--- src/rtl/mem_port_arbiter_if.sv ---
// Bundle of the request-queue side and memory-port side signals of mem_port_arbiter.
// Handshake: a memory request transfers on a cycle where mem_req_valid && mem_req_ready; valid and data hold until then.
interface mem_port_arbiter_if #(
    parameter int NUM_REQ         = 4,
    parameter int REQ_WIDTH       = 64,
    parameter int MAX_OUTSTANDING = 8
);
    localparam int OW = $clog2(MAX_OUTSTANDING + 1);

    logic [NUM_REQ-1:0]           req_valid;
    logic [NUM_REQ*REQ_WIDTH-1:0] req_data;
    logic [NUM_REQ-1:0]           req_pop;
    logic [NUM_REQ-1:0]           grant;
    logic                         mem_req_valid;
    logic [REQ_WIDTH-1:0]         mem_req_data;
    logic                         mem_req_ready;
    logic                         mem_resp_valid;
    logic [NUM_REQ-1:0]           resp_sel;
    logic [OW-1:0]                outstanding;
    logic                         resp_error;

    // master: the arbiter itself; slave: the queues and memory around it
    modport master (
        input  req_valid, req_data, mem_req_ready, mem_resp_valid,
        output req_pop, grant, mem_req_valid, mem_req_data, resp_sel, outstanding, resp_error
    );
    modport slave (
        output req_valid, req_data, mem_req_ready, mem_resp_valid,
        input  req_pop, grant, mem_req_valid, mem_req_data, resp_sel, outstanding, resp_error
    );
endinterface

--- src/rtl/mem_port_arbiter.sv ---
// Round-robin arbiter sharing one memory request port among NUM_REQ queues, with an in-order
// ID FIFO that steers each memory response back to the requester that issued it.
module mem_port_arbiter #(
    parameter int NUM_REQ         = 4,
    parameter int REQ_WIDTH       = 64,
    parameter int MAX_OUTSTANDING = 8
) (
    input  logic                clk,
    input  logic                reset,
    mem_port_arbiter_if.master  bus,
    output logic                state_dbg_o
);
    localparam int PW  = $clog2(NUM_REQ);
    localparam int OW  = $clog2(MAX_OUTSTANDING + 1);
    localparam int FW  = (MAX_OUTSTANDING > 1) ? $clog2(MAX_OUTSTANDING) : 1;
    localparam logic [OW:0] MAX_W    = (OW + 1)'(MAX_OUTSTANDING);
    localparam logic [PW:0] NR_W     = (PW + 1)'(NUM_REQ);
    localparam logic [PW-1:0] LAST_R = PW'(NUM_REQ - 1);

    typedef enum logic {IDLE, HOLD} state_t;

    state_t                 state_q;
    logic                   mem_valid_q;
    logic [REQ_WIDTH-1:0]   mem_data_q;
    logic [PW-1:0]          held_id_q;
    logic [PW-1:0]          rr_ptr_q;
    logic [OW-1:0]          outstanding_q, outstanding_d;
    logic                   resp_error_q;
    logic [FW-1:0]          wr_ptr_q, rd_ptr_q;
    logic [PW-1:0]          id_mem_q [MAX_OUTSTANDING];

    logic                   accept, resp, capture, found;
    logic [OW:0]            occ_next;
    logic [PW:0]            scan;
    logic [PW-1:0]          win_idx, rr_next;
    logic [REQ_WIDTH-1:0]   cap_data;
    logic [NUM_REQ-1:0]     pop_vec, sel_vec;

    function automatic logic [FW-1:0] fifo_inc(input logic [FW-1:0] p);
        return (p == FW'(MAX_OUTSTANDING - 1)) ? '0 : p + FW'(1);
    endfunction

    always_comb begin
        accept   = (state_q == HOLD) && bus.mem_req_ready && !reset;
        resp     = bus.mem_resp_valid && (outstanding_q != '0) && !reset;
        // occupancy as it will stand after this edge; a same-cycle response frees a credit
        occ_next = {1'b0, outstanding_q} + (OW + 1)'(accept) - (OW + 1)'(resp);
        outstanding_d = occ_next[OW-1:0];

        found   = 1'b0;
        win_idx = '0;
        scan    = '0;
        for (int i = 0; i < NUM_REQ; i++) begin
            scan = {1'b0, rr_ptr_q} + (PW + 1)'(i);
            if (scan >= NR_W) scan = scan - NR_W;
            if (!found && bus.req_valid[scan[PW-1:0]]) begin
                found   = 1'b1;
                win_idx = scan[PW-1:0];
            end
        end

        cap_data = '0;
        for (int i = 0; i < NUM_REQ; i++) begin
            if (win_idx == PW'(i)) cap_data = bus.req_data[i*REQ_WIDTH +: REQ_WIDTH];
        end

        rr_next = (win_idx == LAST_R) ? '0 : win_idx + PW'(1);
        capture = !reset && (occ_next < MAX_W) && found && ((state_q == IDLE) || accept);
        pop_vec = capture ? (NUM_REQ'(1) << win_idx) : '0;
        sel_vec = resp ? (NUM_REQ'(1) << id_mem_q[rd_ptr_q]) : '0;
    end

    always_ff @(posedge clk) begin
        if (reset) begin
            state_q       <= IDLE;
            mem_valid_q   <= 1'b0;
            mem_data_q    <= '0;
            held_id_q     <= '0;
            rr_ptr_q      <= '0;
            wr_ptr_q      <= '0;
            rd_ptr_q      <= '0;
            outstanding_q <= '0;
            resp_error_q  <= 1'b0;
        end else begin
            outstanding_q <= outstanding_d;
            if (bus.mem_resp_valid && (outstanding_q == '0)) resp_error_q <= 1'b1;
            if (accept) begin
                id_mem_q[wr_ptr_q] <= held_id_q;
                wr_ptr_q           <= fifo_inc(wr_ptr_q);
            end
            if (resp) rd_ptr_q <= fifo_inc(rd_ptr_q);
            if (capture) begin
                state_q     <= HOLD;
                mem_valid_q <= 1'b1;
                mem_data_q  <= cap_data;
                held_id_q   <= win_idx;
                rr_ptr_q    <= rr_next;
            end else if (accept) begin
                state_q     <= IDLE;
                mem_valid_q <= 1'b0;
            end
        end
    end

    assign bus.req_pop       = pop_vec;
    assign bus.grant         = pop_vec;
    assign bus.resp_sel      = sel_vec;
    assign bus.mem_req_valid = mem_valid_q;
    assign bus.mem_req_data  = mem_data_q;
    assign bus.outstanding   = outstanding_q;
    assign bus.resp_error    = resp_error_q;
    assign state_dbg_o       = (state_q == HOLD);
endmodule

--- src/flat_wrapper.sv ---
// flat-port wrapper written by rule: the top's interface ports become plain ports
module mem_port_arbiter_flat 
#(
    parameter int NUM_REQ         = 4,
    parameter int REQ_WIDTH       = 64,
    parameter int MAX_OUTSTANDING = 8
)
  (clk, reset, state_dbg_o, bus_req_valid, bus_req_data, bus_mem_req_ready, bus_mem_resp_valid, bus_req_pop, bus_grant, bus_mem_req_valid, bus_mem_req_data, bus_resp_sel, bus_outstanding, bus_resp_error);
  mem_port_arbiter_if #(.NUM_REQ(NUM_REQ), .REQ_WIDTH(REQ_WIDTH), .MAX_OUTSTANDING(MAX_OUTSTANDING)) bus_i ();
  input  logic clk;
  input  logic reset;
  output logic state_dbg_o;
  input wire logic [$bits(bus_i.req_valid)-1:0] bus_req_valid;
  input wire logic [$bits(bus_i.req_data)-1:0] bus_req_data;
  input wire logic [$bits(bus_i.mem_req_ready)-1:0] bus_mem_req_ready;
  input wire logic [$bits(bus_i.mem_resp_valid)-1:0] bus_mem_resp_valid;
  output wire logic [$bits(bus_i.req_pop)-1:0] bus_req_pop;
  output wire logic [$bits(bus_i.grant)-1:0] bus_grant;
  output wire logic [$bits(bus_i.mem_req_valid)-1:0] bus_mem_req_valid;
  output wire logic [$bits(bus_i.mem_req_data)-1:0] bus_mem_req_data;
  output wire logic [$bits(bus_i.resp_sel)-1:0] bus_resp_sel;
  output wire logic [$bits(bus_i.outstanding)-1:0] bus_outstanding;
  output wire logic [$bits(bus_i.resp_error)-1:0] bus_resp_error;
  assign bus_i.req_valid = bus_req_valid;
  assign bus_i.req_data = bus_req_data;
  assign bus_i.mem_req_ready = bus_mem_req_ready;
  assign bus_i.mem_resp_valid = bus_mem_resp_valid;
  assign bus_req_pop = bus_i.req_pop;
  assign bus_grant = bus_i.grant;
  assign bus_mem_req_valid = bus_i.mem_req_valid;
  assign bus_mem_req_data = bus_i.mem_req_data;
  assign bus_resp_sel = bus_i.resp_sel;
  assign bus_outstanding = bus_i.outstanding;
  assign bus_resp_error = bus_i.resp_error;
  mem_port_arbiter #(.NUM_REQ(NUM_REQ), .REQ_WIDTH(REQ_WIDTH), .MAX_OUTSTANDING(MAX_OUTSTANDING)) u_core (.clk(clk), .reset(reset), .bus(bus_i), .state_dbg_o(state_dbg_o));
endmodule
--- config.mk ---
export PLATFORM = ihp-sg13g2
export DESIGN_NAME = mem_port_arbiter_flat
export DESIGN_NICKNAME = d
export VERILOG_FILES = /design/src/rtl/mem_port_arbiter_if.sv /design/src/rtl/mem_port_arbiter.sv /design/src/flat_wrapper.sv
export SDC_FILE = /design/constraint.sdc
export NUM_CORES = 1
export LEC_CHECK = 0
export ABC_AREA = 0
export BUFFER_PORTS_ARGS = -buffer_cell sg13g2_buf_2
export CAP_MARGIN = 5
export CORE_AREA = 18 18 186 189
export DETAILED_ROUTE_END_ITERATION = 8
export DIE_AREA = 0 0 204 207
export GPL_TIMING_DRIVEN = 0
export PLACE_DENSITY = 0.7
export SYNTH_ARGS = -nofsm -noshare
export SYNTH_HDL_FRONTEND = slang
export SYNTH_SLANG_ARGS = --single-unit
--- constraint.sdc ---
create_clock -name clk -period 1.5 [get_ports clk]
set_input_delay 0.075 -clock clk [delete_from_list [all_inputs] [get_ports clk]]
set_output_delay 0.075 -clock clk [all_outputs]
set_load 0.05 [all_outputs]
# After elaboration in Yosys (flattened, before gate mapping)
# Memories as Yosys holds them, arrays and structs flattened. A register that Yosys moved wholly into a read port is not among the register bits.
# Index checks and enable logic that the tools add are counted.
[word_totals] reg_bits=80 wordCells=94 in_bits=264 n_memories=1 mem_bits_ro=0 output_inout_bits=83 latchBits=0 ram_bits=16
[mem_list] name="u_core.id_mem_q" words=8 width=2 rd=1 rd_ports_with_merged_regs=1 wr=1 line_no="mem_port_arbiter.sv:30" text="logic [PW-1:0] id_mem_q [MAX_OUTSTANDING];"
[op_classes] n_bitwise=1 n_reduce_logical=20 magnitude_cmp=9 n_shift=2 addsub=12 eq_ne=5 n_mux=36 div_mod_pow=0 n_mul=0
[op_table] op="2-to-1 mux 64 bit" n=4
[op_table] op="2-to-1 mux 2 bit" n=9
[op_table] op="2-to-1 mux 1 bit" n=13
[op_table] op="less-than comparator 2 x 3 -> 1 bit (second input constant)" n=4
[op_table] op="2-to-1 mux 3 bit" n=4
[op_table] op="logical AND 1 bit" n=11
[op_table] op="greater-or-equal comparator 3 bit (second input constant)" n=3
[op_table] op="binary-select mux 1 bit (select 2 bit)" n=4
[op_table] op="2-to-1 mux 4 bit" n=2
[op_table] op="left shift 1 x 2 -> 4 bit (first input constant)" n=2
[op_table] op="subtractor 2 x 1 -> 2 bit (second input constant)" n=4
[op_table] op="adder 2 x 2 -> 3 bit (second input constant)" n=2
[op_table] op="adder 3 x 1 -> 3 bit (second input constant)" n=2
[op_table] op="equality test 3 bit (second input constant)" n=2
[op_table] op="adder 4 x 1 -> 5 bit" n=1
[op_table] op="less-than comparator 5 x 4 -> 1 bit (second input constant)" n=1
[op_table] op="subtractor 5 x 1 -> 5 bit" n=1
[op_table] op="equality test 2 bit (second input constant)" n=2
[op_table] op="zero test 1 bit" n=4
[op_table] op="zero test 4 bit" n=1
[op_table] op="nonzero test 4 bit" n=1
[op_table] op="adder 2 x 1 -> 3 bit (second input constant)" n=1
[op_table] op="greater-or-equal comparator 2 x 3 -> 1 bit (second input constant)" n=1
[op_table] op="adder 2 x 1 -> 2 bit (second input constant)" n=1
[op_table] op="5 further kinds" n=5

# Logic depth before layout (Yosys ltp)
# Gate-level depths: netlist of the first run.
[logic_depth] ltp_word=19 ltp_mapped=11 depth_no_buf=6

# Least setup slack after synthesis of the first run
# Ideal clock, no wire load.
[synth_path] kind="register to output" from="register u_core.state_q (netlist: u_core.state_dbg_o)" to="output port bus_req_pop[0]" path_buffers=4 path_stages_with_launch=10 required_ps=1425 arrival_ps=1986 slack_ps=-561 cell_sequence="dfrbpq_1 -> nand3b_1 -> buf_4 -> or2_1 -> a221oi_1 -> nand2_1 -> buf_2 -> buf_4 -> nor3_1 -> buf_1"
[synth_between] elab_chain_cells=9 elab_cells_between_ends=11 cone_classes="add/sub: 2; order compare: 1; mux: 1; bitwise: 1; reduce/logical: 6"
[synth_lines] item="start: declaration" line_no="mem_port_arbiter.sv:22" text="state_t state_q;"
[synth_lines] item="start signal: assignment" line_no="mem_port_arbiter.sv:75" text="state_q <= IDLE;"
[synth_lines] item="start signal: assignment" line_no="mem_port_arbiter.sv:93" text="state_q <= HOLD;"
[synth_lines] item="start signal: assignment" line_no="mem_port_arbiter.sv:99" text="state_q <= IDLE;"
[synth_lines] item="logical AND 1 bit (2 in series)" line_no="mem_port_arbiter.sv:44" text="accept = (state_q == HOLD) && bus.mem_req_ready && !reset;"
[synth_lines] item="adder 4 x 1 -> 5 bit" line_no="mem_port_arbiter.sv:47" text="occ_next = {1'b0, outstanding_q} + (OW + 1)'(accept) - (OW + 1)'(resp);"
[synth_lines] item="subtractor 5 x 1 -> 5 bit" line_no="mem_port_arbiter.sv:47"
[synth_lines] item="less-than comparator 5 x 4 -> 1 bit" line_no="mem_port_arbiter.sv:68" text="capture = !reset && (occ_next < MAX_W) && found && ((state_q == IDLE) || accept);"
[synth_lines] item="logical AND 1 bit (2 in series)" line_no="mem_port_arbiter.sv:68"
[synth_lines] item="logical AND 1 bit (*)" line_no="mem_port_arbiter.sv:68"
[synth_lines] item="2-to-1 mux 4 bit (*)" line_no="mem_port_arbiter.sv:69" text="pop_vec = capture ? (NUM_REQ'(1) << win_idx) : '0;"
[synth_lines] item="end: declaration" line_no="flat_wrapper.sv:17" text="output wire logic [$bits(bus_i.req_pop)-1:0] bus_req_pop;"
# Every way passes the cells marked *; elsewhere a longest branch is shown, timed or not.

# Final worst setup path of the first run
[layout_path] from="register u_core.state_q (netlist: u_core.state_dbg_o)" to="output port bus_req_pop[1]"
# Same word-level chain as after synthesis.

==> qor.txt, run 1 <==
Setup slack after layout = -0.278 ns
Area leader, netlist = dfrbpq_1
Area delta synth->final = 56.3%
Critical path peak fanout = 3
Fin crit period = 1.78 ns
Status = finished with violations
Crit path arrival time = 1.70 ns
Row Count = 45
DP HPWL = 28700 um
Horiz. Die Dim = 204 um
Fin nets = 1351
Post-synthesis sequential area ratio = 43.6%
Synth Instances = 537
Die ar. = 0.0422 mm^2
Vias in the first global route = 6450
Crit share post-route = 119%
Netlist Area Pre-Place = 0.0111 mm^2
Fmax = 563 MHz
CP dominant cell by count = buf_16
Share of cells above drive strength 1 = 45.9%
WL final = 34400 um
RSZ-0062 raised after global routing = yes
Setup-failing EPs final = 72
Worst hold path class = primary input to flip-flop
Capture point of the worst reg-to-reg path = u_core.bus.mem_req_data[14]
Maxcap violations = 0
Final Util = 61.0%
Unique cell type count in the Yosys netlist = 28
Vias/cell = 5.27
Fin. max-slew vios = 0
Filler Cells Inserted = 1458
Vias = 5787
Number of buffers created by CTS = 17
CTS H-tree lvls = 4
Clock root cell = buf_8
Port buffer count = 345
GR Util All Layers = 10.8%
PD cells = 488 mW/mm^2
Post-synth top area share = 43.6%
Initial Utilization = 39.0%
Syn Area/Cell = 20.7 um^2
Warnings from Yosys = 1
Overflow after GRT = 0
Worst-Skew Late Latency = 0.30 ns
Commonest cells post-synth = nand2_1, dfrbpq_1, mux4_1
Pleak = 842 nW
Hold Buf Count CTS = 0
ANT cells = 0
DR WL/cell = 31.3 um
CP Class = flip-flop to primary output
Cell breakdown of the critical path = nand3b_1, buf_4, or2_1, a221oi_1, buf_1, and2_2, buf_16, buf_16, nand2_2, nor2_2, buf_8, buf_16
CP endpoint kind = primary output
Critical path data required time = 1.42 ns
Clock-pin slew on the worst setup and hold paths = 0.03 ns
Slowest cell on the critical path = dfrbpq_2
Clock skew = 0.00347 ns
Worst Tran Pin Value = 0.297 ns
Routed length on Metal2 = 18100 um
R2r startpoint = u_core.state_dbg_o
R2r setup slk = -0.20 ns
Metal3 wire len = 15800 um
GPL Wtd Cong = 0.636
Drt first-iter violations = 252
I/O pin count = 347
Max-fanout violation count = 1
CP max stage delay = 0.18 ns
Area contributors post-synth = dfrbpq_1, mux4_1, nand2_1
Pre-Repair DR Iteration Count = 4
Final ANT Viol Nets = 0
R2R depth = 15
Largest net degree at the start of global routing = 17
CTS tree = done
CP startpoint kind = flip-flop
CTS sink cnt = 99
Clock buffer depth = 2
First-pass GRT wire length = 49300 um
Die Ht = 207 um
Slew headroom = 88.1%
Most frequent cell after synthesis = nand2_1
CORE AREA = 0.0285 mm^2
Metal4 Wirelength = 579 um
Top_reg_cell synth = dfrbpq_1
# DRC = 0
CP startpoint = u_core.state_dbg_o
Failing checks = fanout limit, setup timing
Setup tns final = -9.61 ns
Tapcells = 0
Worst vdd ir = 16300 uV
Seq cells post-synth = 99
Fin. Hold Viols = 0
Crit path to = bus_req_pop[1]
Initial antenna violation count = 0
-- per-layer routing --
layer / vias to the layer above / part of all wire [%] / global-route usage (%)
Metal2: 2627 / 52 / 26.5
Metal5: - / 0 / 0
Metal4: 0 / 1.7 / 0
Metal3: 73 / 46 / 17.6
Metal1: 3087 / - / -
-- critical path: cells and delay by family (launching register included) --
kind                   cells  cell delay (ns)
and+or+nand+nor            5             0.50
buffers and inverters      6             0.53
AOI/OAI and AO/OA          1             0.18
DFF                        1             0.18
-- cells by family (layout without fill, tap and decap cells) --
logic type	Yosys count	count (layout)	synth area share, %
mux	87	87	26.4
xor+xnor	8	8	1.04
compound gates	85	85	8.10
simple gates	197	197	14.2
other cells	1	99	0.0653
flops	99	99	43.6
buf+inv	60	523	6.51
-- power by group --
part | internal (mW) | switching, mW
registers | 3.81 | 0.0611
logic | 1.14 | 1.01
clock network | 1.62 | 0.825
total | 6.57 | 1.90
-- worst min path at each step --
stage / endpoint / slack, ns / cells after the start / startpoint
detailed placement: u_core.bus.resp_error / 0.28 / 2 / u_core.bus.resp_error
CTS: u_core.state_dbg_o / 0.003 / 3 / bus_mem_req_ready
finish: u_core.state_dbg_o / 0.02 / 3 / bus_mem_req_ready
global placement: u_core.bus.resp_error / 0.28 / 2 / u_core.bus.resp_error
floorplan: u_core.state_dbg_o / 0.21 / 2 / bus_mem_req_ready
global route: u_core.state_dbg_o / 0.02 / 3 / bus_mem_req_ready
-- cell usage in the layout (no fill, tap or decap), drive strengths merged --
cell    instances
a221oi          3
nand3b          2
xnor2           4
a21o            1
nor2b           6
nor2           23
mux2           19
tiehi          99
buf           502
nand2         142
mux4           68
xor2            4
nand3           4
o21ai           8
nor3            6
dfrbpq         99
nor4            6
nand2b          4
and2            1
a21oi          73
inv            21
or2             3
-- stage by stage --
stage / worst slack [ns] / instance area, um^2 / std cells / power, mW / hold slack (ns)
finish: -0.278 / 17400 / 1098 / 8.47 / 0.0237
floorplan: -0.139 / 12000 / 635 / 5.21 / 0.215
detailed placement: -0.650 / 15400 / 1019 / 5.85 / 0.275
CTS: -0.292 / 17100 / 1104 / 8.42 / 0.00270
global placement: -0.136 / 15100 / 980 / 5.77 / 0.277
global route: -0.356 / 17400 / 1098 / 8.74 / 0.0230
-- registers in the layout, indices dropped and copies added, names as in the netlist, named ones only --
name,cells
u_core.rr_ptr_q,2
u_core.id_mem_q,16
u_core.held_id_q,2
u_core.rd_ptr_q,3
u_core.bus.mem_req_data,64
u_core.state_dbg_o,1
u_core.bus.outstanding,4
u_core.bus.resp_error,1
u_core.wr_ptr_q,3
-- layout make-up --
cell class / count / area (um^2) / share of cell area (%)
clock buffer: 17 / 749 / 4.31
multi-input combinational: 377 / 5630 / 32.4
clock inverter: 13 / 70.8 / 0.407
buffer: 50 / 797 / 4.59
timing repair buffer: 435 / 4500 / 25.9
tie: 99 / 719 / 4.14
inverter: 8 / 45.4 / 0.261
sequential: 99 / 4860 / 28.0
-- what timing repair did --
item,CTS,global route
resized for setup,71,67
setup endpoints to repair,75,80
setup buffers,64,14
pin swaps,13,12
Note: power is estimated with default switching activity, not from simulation.
==> run 2, diff against run 1 <==
CELL_PAD_IN_SITES_DETAIL_PLACEMENT = 1   (was unset)
CELL_PAD_IN_SITES_GLOBAL_PLACEMENT = 1   (was unset)
CORE_AREA = 18 18 193 196   (was 18 18 186 189)
DIE_AREA = 0 0 211 214   (was 0 0 204 207)
PLACE_DENSITY = unset   (was 0.7)
PLACE_DENSITY_LB_ADDON = 0.1   (was unset)
==> qor.txt, run 2 (synthesis gave the netlist of run 1 again) <==
Share of cells above drive strength 1 = 46.6%
CTS tree = done
Most common cell after layout, fill and taps aside = buf_2
GR Util All Layers = 10.5%
Most frequent cells in the layout = buf_2, nand2_1, tiehi
Status = finished with violations
PD cells = 491 mW/mm^2
Final ANT Viol Nets = 0
Clock skew = 0.00657 ns
# DRC = 0
FF/Latch Area = 0.00486 mm^2
Largest register FFs = 64
CP startpoint kind = flip-flop
Clock buffer depth = 2
R2r setup slk = -0.10 ns
Worst hold path class = primary input to flip-flop
WL final = 36500 um
Critical path data required time = 1.42 ns
Fin. Hold Viols = 0
ANT cells = 0
Pleak = 849 nW
Die ar. = 0.0452 mm^2
DR WL/cell = 33.5 um
Area of the multi-input gates = 0.00564 mm^2
R2r startpoint = u_core.bus.outstanding[1]
Drt first-iter violations = 202
CP endpoint kind = primary output
CP startpoint = u_core.rr_ptr_q[1]
Fmax = 565 MHz
Initial antenna violation count = 0
GPL Wtd Cong = 0.641
I/O pin count = 347
Placed insts = 1019
Filler Cells Inserted = 1997
Overflow after GRT = 0
Fin crit period = 1.77 ns
First-pass GRT wire length = 51500 um
Failing checks = fanout limit, setup timing
Final Cell Area = 0.0175 mm^2
Placed Area = 0.0154 mm^2
Pre-Repair DR Iteration Count = 4
Post-route insts no fill = 1089
Number of buffers created by CTS = 17
Slew headroom = 86.5%
Crit share post-route = 118%
Largest net degree at the start of global routing = 17
Crit path to = bus_req_pop[3]
Initial Utilization = 36.6%
Clock root cell = buf_8
Worst Tran Pin Value = 0.339 ns
Critical path peak fanout = 8
Capture point of the worst reg-to-reg path = u_core.bus.mem_req_data[17]
Vias = 5746
Final Util = 57.7%
Setup slack after layout = -0.271 ns
Maxcap violations = 0
CTS sink cnt = 99
Die Ht = 214 um
RSZ-0062 raised after global routing = yes
Vias in the first global route = 6383
Worst-Skew Late Latency = 0.30 ns
Crit path arrival time = 1.70 ns
Worst vdd ir = 4410 uV
Place WS = -0.669 ns
CTS H-tree lvls = 4
DP HPWL = 30100 um
R2R depth = 13
Horiz. Die Dim = 211 um
Vias/cell = 5.28
Setup-failing EPs final = 36
Tot Pwr = 8.61 mW
CORE AREA = 0.0304 mm^2
Clock-pin slew on the worst setup and hold paths = 0.03 ns
CP Class = flip-flop to primary output
Fin. max-slew vios = 0
Tapcells = 0
Row Count = 46
Area delta synth->final = 57.7%
Port buffer count = 345
Max-fanout violation count = 1
Fin nets = 1340
## run 2: how the worst min path moves through the flow
| stage | start | end | slack (ns) | depth (start not counted) |
|---|---|---|---|---|
| after floorplan | bus_mem_req_ready | u_core.state_dbg_o | 0.21 | 2 |
| after global placement | u_core.bus.resp_error | u_core.bus.resp_error | 0.28 | 2 |
| after detailed placement | u_core.bus.resp_error | u_core.bus.resp_error | 0.28 | 2 |
| after CTS | bus_mem_req_ready | u_core.state_dbg_o | 0.002 | 3 |
| after global routing | bus_mem_req_ready | u_core.state_dbg_o | 0.02 | 3 |
| final | bus_mem_req_ready | u_core.state_dbg_o | 0.02 | 3 |
## run 2: layout make-up
class | count | share of cell area, %
Inverter | 8 | 0.259
Buffer | 50 | 4.71
Clock buffer | 19 | 4.36
Clock inverter | 13 | 0.404
Timing Repair Buffer | 424 | 26.3
Multi-Input combinational cell | 377 | 32.2
Sequential cell | 99 | 27.7
Tie cell | 99 | 4.10
## run 2: per-stage QoR
stage / hold slack (ns) / TNS, ns
finish: 0.0205 / -3.58
detailed placement: 0.278 / -24.20
floorplan: 0.215 / -0.470
global placement: 0.277 / -0.479
global route: 0.0195 / -10.89
CTS: 0.00158 / -11.05
## run 2: critical path: stages (launching register included)
cell and delay [ns]:
dfrbpq_2 0.20, mux2_1 0.16, a221oi_1 0.14, buf_2 0.13
buf_4 0.12, buf_8 0.11, buf_8 0.09, buf_8 0.09
nand2_2 0.08, nor2_2 0.10, buf_8 0.10, buf_16 0.07
## run 2: what timing repair did
| action | in CTS | in global routing |
|---|---|---|
| resized for setup | 84 | 75 |
| pin swaps | 11 | 7 |
| cloned | 0 | 0 |
| hold buffers | 0 | 0 |
| setup buffers | 23 | 24 |
| endpoints found under the setup margin | 77 | 80 |
## run 2: power breakdown
group          switching (mW)  internal, mW
logic                    1.04          1.21
clock network           0.839          1.64
registers              0.0591          3.81
total                    1.94          6.66
## run 2: per-layer routing
metal	part of all wire [%]	vias to the layer above	track usage, %	wire length (um)
Metal4	1.9	0	0	705
Metal3	48	69	18.0	17400
Metal2	51	2605	24.9	18500
Metal1	-	3072	-	-
Metal5	0	-	0	0
==> run 3, diff against run 2 <==
BUFFER_PORTS_ARGS = -buffer_cell sg13g2_buf_4   (was -buffer_cell sg13g2_buf_2)
==> qor.txt, run 3 (synthesis gave the netlist of run 1 again) <==
Worst Tran Pin Value = 0.296 ns
Worst Hold Endpoint = u_core.state_dbg_o
R2r setup slk = -0.09 ns
Fin. max-slew vios = 0
RSZ-0062 raised after global routing = yes
CTS H-tree lvls = 4
Slowest cell on the critical path = dfrbpq_2
Number of buffers created by CTS = 17
Clock skew = 0.00578 ns
Crit share post-route = 115%
Placed insts = 1019
WL final = 36900 um
Min-delay src = bus_mem_req_ready
Setup-failing EPs final = 58
Critical path peak fanout = 3
Die Ht = 214 um
Final Cell Area = 0.0189 mm^2
Post-route insts no fill = 1074
Clock root cell = buf_8
PD cells = 462 mW/mm^2
Vias = 5669
CP Class = flip-flop to primary output
ANT cells = 0
Setup slack after layout = -0.226 ns
Initial Utilization = 36.6%
Slew headroom = 88.2%
Placed Area = 0.0173 mm^2
Fin nets = 1325
Tapcells = 0
Port buffer count = 345
# DRC = 0
Failing checks = fanout limit, setup timing
Fin crit period = 1.73 ns
Overflow after GRT = 0
Filler Cells Inserted = 1856
CP delay by family, top = buffers and inverters
Die ar. = 0.0452 mm^2
Fin. Hold Viols = 0
Hold Buf Count CTS = 0
Worst-Skew Late Latency = 0.30 ns
Final ANT Viol Nets = 0
Maxcap violations = 0
Row Count = 46
R2r startpoint = u_core.bus.outstanding[0]
Cell breakdown of the critical path = nand3b_1, buf_4, or2_1, a221oi_1, buf_1, and2_1, buf_8, buf_16, nand2_2, nor2_2, buf_8, buf_16
Crit path arrival time = 1.65 ns
Share of cells above drive strength 1 = 44.9%
Largest register FFs = 64
Pleak = 810 nW
Area delta synth->final = 70.3%
CP startpoint kind = flip-flop
Worst hold path class = primary input to flip-flop
I/O pin count = 347
Final Util = 62.3%
GR peak layer = Metal2
Max-fanout violation count = 1
WHS Path Cells = 3
Largest net degree at the start of global routing = 17
DR WL/cell = 34.4 um
Metal4 usage = 0%
CP max stage delay = 0.19 ns
Drt first-iter violations = 185
Vias/cell = 5.28
DP HPWL = 30900 um
Status = finished with violations
Tot Pwr = 8.74 mW
GR Util All Layers = 10.9%
CP endpoint kind = primary output
Most common cell after layout, fill and taps aside = buf_4
Vias in the first global route = 6541
Metal2 GRT Util = 26.0%
Most frequent cells in the layout = buf_4, nand2_1, tiehi
Initial antenna violation count = 0
CORE AREA = 0.0304 mm^2
Fmax = 579 MHz
Capture point of the worst reg-to-reg path = u_core.bus.mem_req_data[11]
R2R depth = 12
GPL Wtd Cong = 0.640
Horiz. Die Dim = 211 um
CTS sink cnt = 99
Clock-pin slew on the worst setup and hold paths = 0.03 ns
Pre-Repair DR Iteration Count = 4
CTS tree = done
First-pass GRT wire length = 53200 um
Critical path data required time = 1.42 ns
Clock buffer depth = 2
Metal3 GRT Util = 18.6%
Worst path buffer plus inverter count = 6
Worst vdd ir = 15700 uV
run 3: changes by cell type in the layout (fill, tap and decap cells not counted), sizes merged:
cell  delta
buf     -15
run 3: cell type report:
type	count	area (um^2)	area share [%]
Timing Repair Buffer	408	6050	31.9
Clock buffer	19	764	4.04
Tie cell	99	719	3.80
Inverter	8	45.4	0.240
Sequential cell	99	4860	25.7
Buffer	51	856	4.52
Clock inverter	13	70.8	0.374
Multi-Input combinational cell	377	5570	29.4
run 3: worst max path at each step:
stage                       startpoint        endpoint  slack (ns)  cells past startpoint
floorplan           u_core.state_dbg_o  bus_req_pop[2]       -0.14                      9
global placement    u_core.rr_ptr_q[1]  bus_req_pop[1]       -0.08                      9
detailed placement  u_core.rr_ptr_q[1]  bus_req_pop[1]       -0.65                     11
CTS                 u_core.state_dbg_o  bus_req_pop[0]       -0.25                     12
global route        u_core.state_dbg_o  bus_req_pop[0]       -0.34                     12
finish              u_core.state_dbg_o  bus_req_pop[1]       -0.23                     12
run 3: metrics by stage:
step | hold slack (ns) | setup WS, ns | setup TNS, ns
2_1_floorplan | 0.215 | -0.139 | -0.470
3_3_place_gp | 0.281 | -0.0791 | -0.236
3_5_place_dp | 0.282 | -0.648 | -23.40
4_1_cts | 0.00449 | -0.253 | -6.01
5_1_grt | 0.00889 | -0.340 | -12.61
6_report | 0.0206 | -0.226 | -4.35
run 3: repair_timing:
action	in CTS	in global routing
gates cloned	0	0
resized for setup	80	20
setup endpoints to repair	78	78
setup buffers	23	5
pin swaps	11	6
run 3: worst register-to-register path, stage by stage, from the launching register on:
cell and delay, ns:
dfrbpq_2 0.22, nand3b_1 0.11, buf_1 0.10, nor4_1 0.14, a221oi_1 0.07, buf_1 0.10, nand2_2 0.04, buf_8 0.08
buf_2 0.15, buf_4 0.14, buf_2 0.12, nand2_1 0.10, a21oi_2 0.08
run 3: routing by layer:
metal   vias up  routed length (um)
Metal1     3045                   -
Metal3       57               17600
Metal4        0                 502
Metal2     2567               18900
Metal5        -                   0
run 3: power breakdown:
group / switching, mW / total (mW) / internal [mW]
logic: 1.02 / 2.39 / 1.36
registers: 0.0656 / 3.88 / 3.81
clock network: 0.843 / 2.48 / 1.64
total: 1.93 / 8.74 / 6.81
